[src/rtl/alu_pkg.sv]
// Shared definitions for the sequential MULT/MULTU datapath.
// FSM state encoding and a sizing helper for the iteration counter.
package alu_pkg;

   typedef enum logic [1:0] {
      IDLE = 2'd0,
      CALC = 2'd1,
      FIX  = 2'd2,
      DONE = 2'd3
   } state_t;

   // Bits needed to hold the values 0..width inclusive.
   function automatic int cnt_w(input int width);
      return $clog2(width + 1);
   endfunction

endpackage

[src/rtl/cla_adder_wbit.sv]
// WIDTH-bit adder built from 4-bit carry-lookahead groups.
// Group carries ripple from one group to the next.
module cla_adder_wbit #(
   parameter int WIDTH = 32
) (
   input  logic [WIDTH-1:0] A,
   input  logic [WIDTH-1:0] B,
   input  logic             Cin,
   output logic [WIDTH-1:0] Sum,
   output logic             Cout
);

   localparam int NG = WIDTH / 4;

   logic [WIDTH-1:0] w_g;
   logic [WIDTH-1:0] w_p;
   logic [NG-1:0]    w_gg;
   logic [NG-1:0]    w_gp;
   logic [NG:0]      w_c;

   assign w_g = A & B;
   assign w_p = A ^ B;

   for (genvar k = 0; k < NG; k++) begin : g_grp
      logic [3:0] w_gl;
      logic [3:0] w_pl;
      logic       w_ci;
      logic       w_c1;
      logic       w_c2;
      logic       w_c3;

      assign w_gl = w_g[4*k +: 4];
      assign w_pl = w_p[4*k +: 4];
      assign w_ci = w_c[k];

      assign w_c1 = w_gl[0] | (w_pl[0] & w_ci);
      assign w_c2 = w_gl[1] | (w_pl[1] & w_gl[0]) | (w_pl[1] & w_pl[0] & w_ci);
      assign w_c3 = w_gl[2] | (w_pl[2] & w_gl[1]) | (w_pl[2] & w_pl[1] & w_gl[0])
                  | (w_pl[2] & w_pl[1] & w_pl[0] & w_ci);

      // Group generate/propagate let the inter-group carry skip the inner bits.
      assign w_gg[k] = w_gl[3] | (w_pl[3] & w_gl[2]) | (w_pl[3] & w_pl[2] & w_gl[1])
                     | (w_pl[3] & w_pl[2] & w_pl[1] & w_gl[0]);
      assign w_gp[k] = &w_pl;

      assign Sum[4*k +: 4] = w_pl ^ {w_c3, w_c2, w_c1, w_ci};
   end

   always_comb begin
      logic c;
      w_c = '0;
      c   = Cin;
      for (int k = 0; k < NG; k++) begin
         w_c[k] = c;
         c      = w_gg[k] | (w_gp[k] & c);
      end
      w_c[NG] = c;
   end

   assign Cout = w_c[NG];

endmodule

[src/rtl/alu_seq_multiplier.sv]
// Iterative shift-add multiplier for MULT/MULTU: one partial-product add per
// cycle, signed operands handled by magnitude multiply and a final sign fix.
module alu_seq_multiplier
   import alu_pkg::*;
#(
   parameter int WIDTH = 32
) (
   input  logic               clk,
   input  logic               rst_n,
   input  logic               Start,
   input  logic               Signed,
   input  logic [WIDTH-1:0]   A,
   input  logic [WIDTH-1:0]   B,
   output logic               Busy,
   output logic               Done,
   output logic [2*WIDTH-1:0] Product
);

   localparam int             CW       = cnt_w(WIDTH);
   localparam logic [CW-1:0]  CNT_INIT = CW'(WIDTH);
   localparam logic [CW-1:0]  CNT_ONE  = CW'(1);

   state_t               r_state;
   state_t               w_next;
   logic [WIDTH-1:0]     r_mcand;
   logic [WIDTH-1:0]     r_hi;
   logic [WIDTH-1:0]     r_lo;
   logic [CW-1:0]        r_cnt;
   logic                 r_neg;
   logic                 r_busy;
   logic                 r_done;
   logic [2*WIDTH-1:0]   r_product;

   logic [WIDTH-1:0]     w_pp_b;
   logic [WIDTH-1:0]     w_pp_sum;
   logic                 w_pp_co;
   logic [WIDTH-1:0]     w_nlo_a;
   logic [WIDTH-1:0]     w_nlo_sum;
   logic                 w_nlo_co;
   logic [WIDTH-1:0]     w_nhi_a;
   logic                 w_nhi_cin;
   logic [WIDTH-1:0]     w_nhi_sum;
   logic                 w_nhi_cout_unused;
   logic [WIDTH-1:0]     w_mag_a;
   logic [WIDTH-1:0]     w_mag_b;
   logic [2*WIDTH-1:0]   w_fix;

   // Partial-product adder: HI_acc + mcand when the current multiplier bit is set.
   assign w_pp_b = r_lo[0] ? r_mcand : '0;

   cla_adder_wbit #(.WIDTH(WIDTH)) u_pp_add (
      .A    (r_hi),
      .B    (w_pp_b),
      .Cin  (1'b0),
      .Sum  (w_pp_sum),
      .Cout (w_pp_co)
   );

   // Negation path: in IDLE the two adders negate A and B; in FIX they form
   // one 2W-bit negate of the accumulator with the low carry chained upward.
   assign w_nlo_a   = (r_state == FIX) ? ~r_lo    : ~A;
   assign w_nhi_a   = (r_state == FIX) ? ~r_hi    : ~B;
   assign w_nhi_cin = (r_state == FIX) ? w_nlo_co : 1'b1;

   cla_adder_wbit #(.WIDTH(WIDTH)) u_neg_lo (
      .A    (w_nlo_a),
      .B    ('0),
      .Cin  (1'b1),
      .Sum  (w_nlo_sum),
      .Cout (w_nlo_co)
   );

   cla_adder_wbit #(.WIDTH(WIDTH)) u_neg_hi (
      .A    (w_nhi_a),
      .B    ('0),
      .Cin  (w_nhi_cin),
      .Sum  (w_nhi_sum),
      .Cout (w_nhi_cout_unused)
   );

   assign w_mag_a = (Signed & A[WIDTH-1]) ? w_nlo_sum : A;
   assign w_mag_b = (Signed & B[WIDTH-1]) ? w_nhi_sum : B;
   assign w_fix   = r_neg ? {w_nhi_sum, w_nlo_sum} : {r_hi, r_lo};

   always_comb begin
      w_next = r_state;
      case (r_state)
         IDLE:    if (Start) w_next = CALC;
         CALC:    if (r_cnt == CNT_ONE) w_next = FIX;
         FIX:     w_next = DONE;
         DONE:    w_next = IDLE;
         default: w_next = IDLE;
      endcase
   end

   always_ff @(posedge clk or negedge rst_n) begin
      if (!rst_n) begin
         r_state   <= IDLE;
         r_busy    <= 1'b0;
         r_done    <= 1'b0;
         r_mcand   <= '0;
         r_hi      <= '0;
         r_lo      <= '0;
         r_cnt     <= '0;
         r_neg     <= 1'b0;
         r_product <= '0;
      end else begin
         r_state <= w_next;
         r_busy  <= (w_next == CALC) || (w_next == FIX);
         r_done  <= (w_next == DONE);
         case (r_state)
            IDLE: begin
               if (Start) begin
                  r_mcand <= w_mag_a;
                  r_lo    <= w_mag_b;
                  r_hi    <= '0;
                  r_neg   <= Signed & (A[WIDTH-1] ^ B[WIDTH-1]);
                  r_cnt   <= CNT_INIT;
               end
            end
            CALC: begin
               // {C, HI_acc, LO_acc} >> 1 after the conditional add.
               r_hi  <= {w_pp_co, w_pp_sum[WIDTH-1:1]};
               r_lo  <= {w_pp_sum[0], r_lo[WIDTH-1:1]};
               r_cnt <= r_cnt - CNT_ONE;
            end
            FIX: begin
               r_product <= w_fix;
            end
            default: begin
            end
         endcase
      end
   end

   assign Busy    = r_busy;
   assign Done    = r_done;
   assign Product = r_product;

endmodule

[config.mk]
export PLATFORM = asap7
export DESIGN_NAME = alu_seq_multiplier
export DESIGN_NICKNAME = d
export VERILOG_FILES = /design/src/rtl/alu_pkg.sv /design/src/rtl/cla_adder_wbit.sv /design/src/rtl/alu_seq_multiplier.sv
export SDC_FILE = /design/constraint.sdc
export NUM_CORES = 1
export LEC_CHECK = 0
export ABC_AREA = 1
export BUFFER_PORTS_ARGS = -buffer_cell BUFx2_ASAP7_75t_R
export CORE_MARGIN = 2
export CORE_UTILIZATION = 55
export CORNER = WC
export CTS_BUF_LIST = BUFx4_ASAP7_75t_R
export DETAILED_ROUTE_END_ITERATION = 7
export GPL_ROUTABILITY_DRIVEN = 0
export PLACE_DENSITY = 0.77
export SLEW_MARGIN = 20
export SYNTH_ARGS = -nofsm -noshare
export SYNTH_HDL_FRONTEND = slang
export SYNTH_SLANG_ARGS = --single-unit
export TNS_END_PERCENT = 1
[constraint.sdc]
# times in ps, capacitances in fF
create_clock -name clk -period 2430 [get_ports clk]
set_input_delay 486 -clock clk [delete_from_list [all_inputs] [get_ports clk]]
set_output_delay 486 -clock clk [all_outputs]
set_load 2 [all_outputs]
==> results, run 1 <==
- The flow ran to the end, and the final reports show no timing, DRC or antenna violations.
- The relative area change from synthesis to final layout is 10.3%.
- The worst reg2reg path depth is 19.
- The die is approximately 22 um wide.
- In this run the clock root is driven by a BUFx4_ASAP7_75t_R.
- In this run the critical register-to-register path is captured at Product[54].
- Leaving out fill and tap cells, the most frequent cells in the layout are INVx1_ASAP7_75t_R, AO21x1_ASAP7_75t_R, DFFASRHQNx1_ASAP7_75t_R, TIEHIx1_ASAP7_75t_R, NOR2x1_ASAP7_75t_R.
- Walking the worst path, the cells encountered are INVx2 -> BUFx2 -> OAI21x1 -> NAND2x1 -> NAND2x1 -> NOR2x1 -> NAND3x2 -> NOR3x2 -> NAND3x2 -> OAI21x1 -> NAND3x2 -> NOR2x2 -> NAND2x2 -> NOR2x2 -> NAND2x1 -> NOR2x1 -> XOR2x2 -> NOR2x1 -> OAI22x1.
- The initial utilization of the core area, before any placement, comes to 0.564.
- The cell class contributing the biggest share of worst-path delay is simple AND/OR/NAND/NOR gates.
- Yosys attributes the largest share of cell area to DFFASRHQNx1_ASAP7_75t_R, AO21x1_ASAP7_75t_R, NOR2x1_ASAP7_75t_R.
- Summing all multi-input logic gate instances after layout gives just over 100 um2.
- The sequential cell area is 64.8 um2.
- The final route contains 14,600 vias.
- Post-CTS repair changed the size of 0 cells.
- The die is 22.5 um tall.
- The ratio of routed vias to standard cells is a little under 8.
- The floorplan step defined a die boundary enclosing 505 um2.
- The cell at the slowest stage of the critical path is DFFASRHQNx1_ASAP7_75t_R.
- Synthesis instantiated 42 different standard cells from the library.
- The slew at the pin closest to its max-slew limit is around 250 ps.
- The first global-routing pass estimated between 7 and 8 mm of wire.
- The fraction of final layout cells sized beyond drive strength 1 is 0.246.
- The number of nets with antenna violations after routing is 0.
- In this run the static leakage power is 2.00 uW.
- The startpoint kind of the worst setup timing path is a flop.
- The last element of the critical path is Product[54].
- Of all cell types, the one taking the most synthesized area is DFFASRHQNx1_ASAP7_75t_R.
- The share of synthesized area in the top cell type comes to 0.345.
- Summed over all layers, the global routing overflow is 0.
- In this run the critical register-to-register path is launched from r_state[0].
- The maximum achievable frequency is between 800 and 900 MHz.
- Of all nets on the critical path, the largest fanout is 26.
- The worst register-to-register path has a setup slack of roughly 1300 ps.
- The worst-skew pair later-pin latency is 118 ps.
- Setup violations remaining at the end of the flow were counted as 0.
- Buffers inserted to repair hold after CTS numbered 0.
- The final-stage net count is around 1,800.
- Counting the fill cells in the layout gives 1,840.
- The critical setup path kind is reg -> reg.
- The final number of hold-violating endpoints came to 0.
- The first TritonRoute pass finished after 4 iterations.
- Data on the critical path is required at its endpoint by about 2500 ps.
- The mean instance size in the synthesized netlist is ~0.13 um2.
- The tightest slew margin relative to the limit is 0.225.
- The category of the worst setup path capture point is a flop.
- The logic depth of the worst setup path including buffers is 19.
- The number of buffer cells added on primary ports is 133.
- The Yosys warning count is 1.
- The TritonCTS clock tree is built.
- After floorplanning, the core was divided into 67 placement rows.
- The number of DRC violations after detailed routing is 0.
- In this run, the number of DRC markers left after iteration 0 of detailed routing was between 300 and 400.
- The max capacitance violation total is 0.
- After technology mapping, the gate count stands at 1,502.
- No sink is reached through more buffers than the 2 on the longest clock path.
- The library cell used most frequently in the layout, excluding fill and tap cells, is INVx1_ASAP7_75t_R.
- The detail-routed net length per standard cell is between 2 and 2.5 um.
- The min-delay analysis places its worst path in the category reg -> reg.
- Setup repair after global routing left no endpoint under its margin.
- Clock-pin slew was measured on the worst setup and hold paths at roughly 41 ps.
- Post-CTS timing repair inserted 0 buffers for setup.
- Dividing the final minimum period by the clock period gives 0.470.
- The ratio of total power to cell area is 1640 mW/mm2.
- In this run, CTS created clock tree buffers numbering 17.
- The critical path arrival is 1223 ps.
- The smallest clock period supported by the final layout is computed as 1141 ps.
- The synthesized netlist occupies a cell area of roughly 190 um2.
- In this run, synthesis produced a sequential element count of roughly 170.
- The total track usage is 0.111.
- The post-layout utilization of the core is 0.622.
- The pin count of the biggest net entering global routing is 90.
- The routed wire length is about 4.7 mm.
- The number of slew-limit violations in the final report was 0.
- The clock net in this run drives a total of 171 sinks.
- The critical path's largest stage delay is 193 ps.
- In this run the count of I/O pins placed on the die edge is 134.
- The H-tree was split into 4 levels.
- The worst IR drop on VDD is 0.000526 V.
- The placeable core region is approximately 330 um2.
- Adding up every negative setup slack in the final design gives 0 ps.
- Tracing the worst setup path back leads to its startpoint at r_state[0].
- The number of buffers and inverters on the critical path is 2.
- The count of inserted antenna diode cells is 0.
- Between clock sinks in the finished design, the worst skew comes to between 10 and 15 ps.
- The sequential share of the synthesized area is 0.345.
- The via count of the first global-routing pass is 13,000.
- Detailed placement ended at an HPWL of 3.43 mm.
[through the flow]
step / cell area, um2 / total power, uW / hold WS (ps) / std cells / setup WS (ps)
2_1_floorplan: 195 / 276 / 79.0 / 1672 / 1311
3_3_place_gp: 202 / 299 / 82.7 / 1848 / 1186
3_5_place_dp: 203 / 303 / 83.0 / 1852 / 1169
4_1_cts: 206 / 338 / 82.4 / 1883 / 1203
5_1_grt: 207 / 351 / 84.8 / 1891 / 1246
6_report: 207 / 339 / 82.3 / 1891 / 1289
[worst min path at each step]
stage	to	cells after the start	slack (ps)	start
2_1_floorplan	Product[32]	1	79	Product[32]
3_3_place_gp	Product[15]	1	83	Product[15]
3_5_place_dp	Product[39]	1	83	Product[39]
4_1_cts	Product[57]	1	82	Product[57]
5_1_grt	Product[20]	1	85	Product[20]
6_report	Product[16]	1	82	Product[16]
[cell type report]
| type | instances | area share |
|---|---|---|
| multi-input cells | 974 | 0.499 |
| flip-flops and latches | 171 | 0.313 |
| repair buffers | 165 | 0.0669 |
| inverters | 245 | 0.0529 |
| tie cells | 171 | 0.0361 |
| well taps | 134 | 0.0189 |
| clock buffers | 21 | 0.0103 |
| clock inverters | 10 | 0.00324 |
[where the power goes]
| part | switching [uW] | internal (uW) | total, uW |
|---|---|---|---|
| clock | 22.6 | 13.1 | 35.8 |
| sequential | 24.2 | 103 | 127 |
| combinational | 95.7 | 78.6 | 176 |
[routing by layer]
metal	share of wire	GRT usage	vias up	wire length (um)
M7	0	0	-	0
M2	0.33	0.258	7970	1580
M1	-	-	5254	-
M3	0.48	0.225	1229	2280
M5	0.030	0.0250	4	143
M4	0.15	0.0343	139	712
M6	0	0	0	0
[worst reg2reg max path, delay by kind of cell, from the launching register on]
| kind | cells | stage delay, ps |
|---|---|---|
| AOI/OAI and AO/OA | 3 | 117 |
| and+or+nand+nor | 13 | 497 |
| buffers and inverters | 2 | 241 |
| DFF | 1 | 193 |
| xor gates and xnor gates | 1 | 59 |
[logic make-up (layout without fill, tap and decap cells)]
kind of cell	Yosys count	in the layout	share of synthesized area
flops	171	171	0.345
xor+xnor	60	60	0.0513
fa+ha+maj	11	11	0.0112
other cells	1	171	0.000233
compound gates	514	514	0.295
simple gates	389	389	0.192
buf+inv	356	441	0.105
[registers in the layout, summed over array words and instances (netlist names)]
name and flops:
Busy 1, r_mcand 32, r_hi 32, Product 64, r_cnt 6, r_neg 1
r_state 2, Done 1, r_lo 32
[synthesized netlist by cell type (all sizes together)]
cell type and n:
AOI21 18, XNOR2 16, AO32 38, NOR2 155
NAND2 76, OAI22 50, XOR2 44, OA21 81
OA211 4, AND5 1, NAND3 10, AND4 1
AND3 41, AOI22 4, AND2 56, FA 9
OR2 8, BUF 111, TIEHI 1, OA22 6
DFFASRHQN 171, OAI21 69, AO22 35, INV 245
OR3 38, MAJ 2, AO221 9, AO21 200
NOR3 3
Power figures use the tool's default switching activity.
==> run 2, diff against run 1 <==
- ABC_AREA: 1 -> 0
- PLACE_DENSITY: 0.77 -> 0.8
- clock period: 2430 -> 980 ps (I/O delays scaled with it)
==> results, run 2 <==
- The root cell of the clock tree is BUFx4_ASAP7_75t_R.
- The most used flip-flop cell after synthesis is DFFASRHQNx1_ASAP7_75t_R.
- Measured on the finished design, the core utilization comes to 0.614.
- The count of standard-cell rows is 69.
- Wire segments on M4 add up to 721 um in the final route.
- Each instance of the synthesized netlist takes up on average about 0.13 um2.
- The total track usage is 0.113.
- The number of search-and-repair iterations in the first detailed-routing pass is 4.
- Timing would allow up to 1070 MHz.
- The count of cells in the finished layout, fillers not included, comes to around 1,900.
- From synthesis to final layout, the design area changed by 9.15%.
- The startpoint kind of the worst setup timing path is a flop.
- The worst hold path belongs to the class reg -> reg.
- The ratio of total power to cell area is between 4000 and 5000 mW/mm2.
- Summed over all failing endpoints, the final setup total negative slack is 0 ps.
- The internal portion of total power is between 500 and 600 uW.
- The tightest slew margin relative to the limit is 0.113.
- The horizontal extent of the die is 22.9 um.
- The clock passes through at most 2 buffers.
- The run finished with clean final reports.
- Setup slack closes at approximately 48 ps.
- In this run the vertical extent of the chip is around 23 um.
- The clock network fraction of total power is 0.096.
- The via count of the first global-routing pass is ~13,000.
- Across the VDD grid, the largest voltage drop is ~0.0018 V.
- Before CTS, the worst setup slack after placement is between 50 and 60 ps.
- The sequential share of the synthesized area is 0.328.
- The fraction of final layout cells sized beyond drive strength 1 is 0.358.
- The top cell types in the final layout, fill and taps aside, are DFFASRHQNx1_ASAP7_75t_R, TIEHIx1_ASAP7_75t_R, AO21x1_ASAP7_75t_R, BUFx2_ASAP7_75t_R, INVx1_ASAP7_75t_R.
- Counting flops with an async set or reset pin after synthesis yields a share of 1.00.
- Sorting the synthesized cells by area gives the leading types as DFFASRHQNx1_ASAP7_75t_R, AO21x1_ASAP7_75t_R, XNOR2x2_ASAP7_75t_R.
- The floorplan step defined a die boundary enclosing 526 um2.
- The count of clock tree sinks is 171.
- The top cell type by total area after synthesis is DFFASRHQNx1_ASAP7_75t_R.
- The count of hold-fix buffers inserted at cts is 0.
- The synthesized area is between 150 and 200 um2.
- The critical setup path kind is reg -> reg.
- TritonCTS created 17 clock buffers.
- In this run, synthesis produced a sequential element count of roughly 170.
- The final-stage net count is 1,826.
- For this run the aggregate overflow at the end of global routing stands at 0.
- The post-CTS clock slew at the launch and capture registers of the worst setup and hold paths is 48 ps.
- The worst-skew pair later-pin latency is ~120 ps.
- The number of distinct library cell variants in the gate-level netlist after synthesis is 45.
- The synthesized netlist cell count is ~1,500.
- The M3 wirelength from detailed routing is roughly 2.6 mm.
- Setup repair after global routing left no endpoint under its margin.
- Pin placement for this block handled between 100 and 150 I/O pins.
- The category of the worst setup path capture point is a flop.
- The repair_antennas step left the layout with diodes totalling 0.
- The critical path arrival is between 1000 and 1500 ps.
- The number of nets with antenna violations after routing is 0.
- The wire length of the first global-routing pass is 7.61 mm.
- After detailed routing, the number of vias per cell comes to 8.09.
- The initial utilization of the core area, before any placement, comes to 0.562.
- The number of setup violations in the final report is 0.
- The slew at the pin closest to its max-slew limit is 284 ps.
- Summed over all nets, the half-perimeter wirelength after detailed placement is ~3.8 mm.
- The share of total power dissipated in sequential elements is 0.330.
- The fraction of power spent switching nets is 0.424.
- The pin count of the biggest net entering global routing is 88.
- The share of total power dissipated in combinational logic is 0.574.
- The layout has roughly 1,900 filler cells.
- The final number of hold-violating endpoints is 0.
- The maximum fanout along the worst path is 63.
- The worst clock skew is 12.1 ps.
- The routed design has just over 5 mm of wire.
- In the post-synthesis netlist, the cell with the most instances is DFFASRHQNx1_ASAP7_75t_R.
- The H-tree was split into 4 levels.
- The register with the most flip-flops in the layout has between 60 and 70 of them.
- The detail-routed net length per standard cell is approximately 2.7 um.
- The instance count after placement with tap cells included is between 1,500 and 2,000.
- STA puts the critical path data required time at about 1100 ps.
- In this run the tool buffered the top-level ports with ~130 buffer cells.
- The number of slew-limit violations in the final report came to 0.
- Across the run, the number of max-cap violations was 0.
- The via count is approximately 15,000.
- The share of synthesized area in the top cell type comes to 0.328.
- For this run, design rule violations remaining after detail routing come to 0.
- The first routing iteration left 479 violations.
- In the final routing, the length of wire on M2 measures 1.54 mm.
- By count the netlist is led by DFFASRHQNx1_ASAP7_75t_R, AO21x1_ASAP7_75t_R, INVx1_ASAP7_75t_R.
- TritonCTS built the clock tree.
- The total area inside the core boundary comes to roughly 350 um2.
- The worst path needs just over 900 ps of the cycle, external delays included.
- Summed over all nets, the switching power comes to approximately 440 uW.
- The leakage power is roughly 2.2 uW.
- For this run, the number of Yosys warnings is 1.
- The final cycle utilization of the critical path is 0.951.
-- run 2: routing by layer --
metal | GRT usage | share of wire
M7 | 0 | 0
M4 | 0.0370 | 0.14
M3 | 0.242 | 0.51
M2 | 0.236 | 0.30
M5 | 0.0342 | 0.044
M6 | 0 | 0
-- run 2: timing repair --
action,CTS,global route
endpoints found under the setup margin,0,1
resized for setup,0,0
setup buffers,0,2
-- run 2: critical path: stages (launching register included) --
cell and delay (ps):
DFFASRHQNx1_ASAP7_75t_R 101, BUFx5_ASAP7_75t_R 92, OR3x1_ASAP7_75t_R 55, AND4x1_ASAP7_75t_R 69, NAND3x1_ASAP7_75t_R 19, OR3x1_ASAP7_75t_R 51
AO22x2_ASAP7_75t_R 48, AO32x1_ASAP7_75t_R 58, AO31x2_ASAP7_75t_R 35, AO211x2_ASAP7_75t_R 39, NAND2x1_ASAP7_75t_R 20, INVx1_ASAP7_75t_R 20
FAx1_ASAP7_75t_R 49, INVx1_ASAP7_75t_R 38, OR2x2_ASAP7_75t_R 44, MAJx2_ASAP7_75t_R 42, OA21x2_ASAP7_75t_R 38, XOR2x2_ASAP7_75t_R 42
OAI22x1_ASAP7_75t_R 19
-- run 2: final cells by class --
type / count / area, um2 / area share
clock buffer: 18 / 1.84 / 0.00853
sequential: 171 / 64.8 / 0.301
clock inverter: 14 / 1.60 / 0.00744
inverter: 154 / 6.87 / 0.0319
tie: 171 / 7.48 / 0.0347
timing repair buffer: 168 / 13.1 / 0.0608
multi-input combinational: 1066 / 116 / 0.537
tap: 138 / 4.02 / 0.0187
-- run 2: worst paths after layout --
check                             from          end  slack [ps]  cells past startpoint
min in group asynchronous        rst_n     r_hi[29]          93                      1
max                            r_lo[0]     r_hi[26]          48                     18
max in group asynchronous        rst_n   Product[9]         657                      4
min                        Product[24]  Product[24]          84                      1
min reg2reg                Product[24]  Product[24]          84                      1
max reg2reg                    r_lo[0]     r_hi[26]          48                     18
-- run 2: logic make-up after synthesis --
logic type | Yosys count | synth area share
simple gates | 450 | 0.204
compound gates | 479 | 0.271
buf+inv | 286 | 0.0852
other cells | 1 | 0.000222
fa+ha+maj | 26 | 0.0206
xor+xnor | 111 | 0.0903
flops | 171 | 0.328
-- run 2: power by group through the flow --
stage | Sequential [uW] | Clock [uW] | Combinational [uW]
final | 342 | 99.2 | 594
after global routing | 345 | 105 | 618
after CTS | 341 | 99.3 | 589
after detailed placement | 346 | 0 | 587
after global placement | 344 | 0 | 580
after floorplan | 308 | 0 | 566
-- run 2: stage by stage --
stage               instance area [um2]  hold WS (ps)  power [uW]
finish                              215          83.6        1040
global route                        215          87.1        1070
CTS                                 215          84.6        1030
detailed placement                  211          85.0         933
global placement                    211          84.0         924
floorplan                           206          79.6         874
==> run 3, diff against run 2 <==
==> constraint.sdc (replaced) <==
# times in ps, capacitances in fF
create_clock -name clk -period 980 [get_ports clk]
set_input_delay 98 -clock clk [delete_from_list [all_inputs] [get_ports clk]]
set_output_delay 98 -clock clk [all_outputs]
set_load 2 [all_outputs]
==> results, run 3 (synthesis gave the netlist of run 2 again) <==
- The run finished with clean final reports.
- Together, buffers and inverters on the worst path number 2.
- The setup TNS is 0 ps.
- The detailed placer's ending HPWL is 3.80 mm.
- At the worst endpoint, the required time is roughly 1100 ps.
- The horizontal extent of the die is around 23 um.
- The total track usage is 0.113.
- The startpoint kind of the worst setup timing path is a flop.
- The setup path with the least slack is of type reg -> reg.
- The first global-routing pass estimated 7.63 mm of wire.
- The combinational power share is 0.575.
- Power spread over the standard cell area amounts to 4800 mW/mm2.
- The post-CTS clock slew at the launch and capture registers of the worst setup and hold paths is around 46 ps.
- The share of total power dissipated in sequential elements is 0.330.
- The fraction of final layout cells sized beyond drive strength 1 is 0.357.
- In the layout the commonest cells are DFFASRHQNx1_ASAP7_75t_R, TIEHIx1_ASAP7_75t_R, AO21x1_ASAP7_75t_R, BUFx2_ASAP7_75t_R, INVx1_ASAP7_75t_R.
- Setup violations remaining at the end of the flow were counted as 0.
- Setup repair after global routing left no endpoint under its margin.
- The cell class contributing the biggest share of worst-path delay is simple AND/OR/NAND/NOR gates.
- Among all stages on the critical path, the largest delay is contributed by DFFASRHQNx1_ASAP7_75t_R.
- Of the available clock period, the critical path in the final layout requires 0.965.
- The number of buffers created by CTS is 17.
- The count of nets left with antenna violations once routing finished came out at 0.
- Counting every sink on the clock net gives approximately 170.
- The relative area change from synthesis to final layout is 9.20%.
- Walking the worst path, the cells encountered are BUFx3 -> OA211x2 -> OA211x2 -> AND5x2 -> AND4x2 -> AND4x2 -> AO31x2 -> AND4x1 -> BUFx3 -> AND3x4 -> AOI211x1 -> OA211x2 -> AOI211x1.
- The TritonCTS clock tree is built.
- The pin count of the biggest net entering global routing is 87.
- The worst IR drop on VDD is approximately 0.0017 V.
- For this run, the detailed router's first-pass iteration total came to 4.
- The via count of the first global-routing pass is roughly 14,000.
- The number of flip-flops in the largest register is 64.
- The worst-skew pair later-pin latency is 124 ps.
- Summing all multi-input logic gate instances after layout gives around 120 um2.
- The count of filler cells inserted in the layout is approximately 1,900.
- The number of DRC violations after detailed routing is 0.
- The ratio of routed vias to standard cells is about 8.1.
- Port buffering added 133 buffers.
- In this run the core area contains 69 standard-cell rows.
- Across the run, the number of max-cap violations was 0.
- The DRC marker count from the first detailed-route iteration is 423.
- Along the worst path, the maximum fanout reaches 39.
- The residual overflow from global routing is 0.
- At the end of the flow the core is filled with cells to 0.614.
- The slew at the pin closest to its max-slew limit is about 280 ps.
- The share of total power dissipated in the clock network is 0.096.
- No sink is reached through more buffers than the 2 on the longest clock path.
- In this run the count of I/O pins placed on the die edge is 134.
- The routed wire length is a little over 5 mm.
- The type of the tightest min-delay check is in -> async.
- The via count is 15,400.
- In the final design database the tool counted between 1,500 and 2,000 nets.
- The number of slew-limit violations in the final report is 0.
- The largest single stage delay on the critical path is ~100 ps.
- The net switching component of the power is approximately 440 uW.
- Counting I/O delays and the setup requirement, the final critical path takes between 900 and 1000 ps.
- The total placed instance area is about 210 um2.
- The CTS H-tree depth is 4.
- The die is about 23 um tall.
- 0 antenna diodes ended up in the layout.
- OpenSTA, run right after detailed placement, puts the worst setup slack at about 40 ps.
- The leakage power is ~2.2 uW.
- The critical path's most frequent cell is OA211x2_ASAP7_75t_R.
- The worst setup path is captured at a flop.
- The root cell of the clock tree is BUFx4_ASAP7_75t_R.
- The sequential cell area is 64.8 um2.
- The critical path arrival is slightly above 1000 ps.
- The initial standard-cell utilization of the core is 0.562.
- On the final layout, the worst clock skew is about 13 ps.
- The number of setup buffers added after CTS is 0.
- After detailed routing, the average wire length per cell comes to 2.69 um.
- The final number of hold-violating endpoints is 0.
- In this run the standard cell core region covers between 300 and 400 um2.
- The completed layout was analyzed and its total power is roughly 1000 uW.
- The area of all placed cells without fillers is 216 um2.
- The fraction of power spent switching nets is 0.424.
- Cell internal power was estimated by the tool at between 500 and 600 uW.
- Timing would allow up to 1060 MHz.
- The tightest slew margin relative to the limit is 0.122.
- The worst setup margin is roughly 34 ps.
- The floorplan die area is between 500 and 600 um2.
-- run 3: changes by cell type in the layout (fill, tap and decap cells not counted), moves of 2 or more --
cell                      before  now
INVx3_ASAP7_75t_R              4    2
BUFx5_ASAP7_75t_R              7    4
BUFx6f_ASAP7_75t_R             4    1
INVx4_ASAP7_75t_R              4    2
CKINVDCx6p67_ASAP7_75t_R       0    2
BUFx3_ASAP7_75t_R              2    4
-- run 3: timing repair --
item	4_1_cts	5_1_grt
gates resized for setup	0	1
hold buffers	1	0
endpoints found under the hold margin	22	0
setup endpoints to repair	0	1
-- run 3: worst register-to-register path: stages (launching register included) --
cell	delay [ps]
DFFASRHQNx1_ASAP7_75t_R	102
BUFx3_ASAP7_75t_R	97
OA211x2_ASAP7_75t_R	94
OA211x2_ASAP7_75t_R	43
AND5x2_ASAP7_75t_R	69
AND4x2_ASAP7_75t_R	77
AND4x2_ASAP7_75t_R	73
AO31x2_ASAP7_75t_R	61
AND4x1_ASAP7_75t_R	56
BUFx3_ASAP7_75t_R	56
AND3x4_ASAP7_75t_R	61
AOI211x1_ASAP7_75t_R	35
OA211x2_ASAP7_75t_R	63
AOI211x1_ASAP7_75t_R	23
-- run 3: final cells by class --
class / instances / area share
clock buffers: 18 / 0.00852
clock inverters: 13 / 0.00934
inverters: 154 / 0.0319
multi-input cells: 1066 / 0.537
flip-flops and latches: 171 / 0.301
well taps: 138 / 0.0187
tie cells: 171 / 0.0347
repair buffers: 166 / 0.0593
-- run 3: worst paths after layout --
| check | depth (start not counted) | slack, ps | startpoint | end |
|---|---|---|---|---|
| setup / recovery | 13 | 34 | r_state[1] | Product[63] |
| hold / removal | 2 | 16 | rst_n | r_hi[31] |
| setup reg to reg | 13 | 34 | r_state[1] | Product[63] |
| hold reg to reg | 1 | 82 | Product[24] | Product[24] |
| max in group asynchronous | 4 | 726 | rst_n | r_cnt[1] |
| min in group clk | 4 | 36 | A[22] | r_mcand[22] |
-- run 3: power groups by stage --
| stage | registers (uW) | clock network, uW | logic (uW) |
|---|---|---|---|
| after global routing | 345 | 104 | 617 |
| after global placement | 344 | 0 | 580 |
| after floorplan | 308 | 0 | 566 |
| final | 341 | 98.9 | 594 |
| after detailed placement | 344 | 0 | 588 |
| after CTS | 340 | 99.2 | 590 |
-- run 3: metal layers --
| metal | up-vias | track usage | routed length (um) |
|---|---|---|---|
| M1 | 5448 | - | - |
| M2 | 8498 | 0.241 | 1580 |
| M3 | 1278 | 0.248 | 2710 |
| M4 | 138 | 0.0314 | 645 |
| M5 | 0 | 0.0271 | 170 |
| M6 | 0 | 0 | 0 |
| M7 | - | 0 | 0 |
-- run 3: stage by stage --
| step | hold WS, ps | cells |
|---|---|---|
| finish | 16.3 | 1897 |
| CTS | 20.7 | 1896 |
| global route | 13.0 | 1897 |
| floorplan | 69.8 | 1694 |
| global placement | 84.3 | 1864 |
| detailed placement | 84.5 | 1864 |
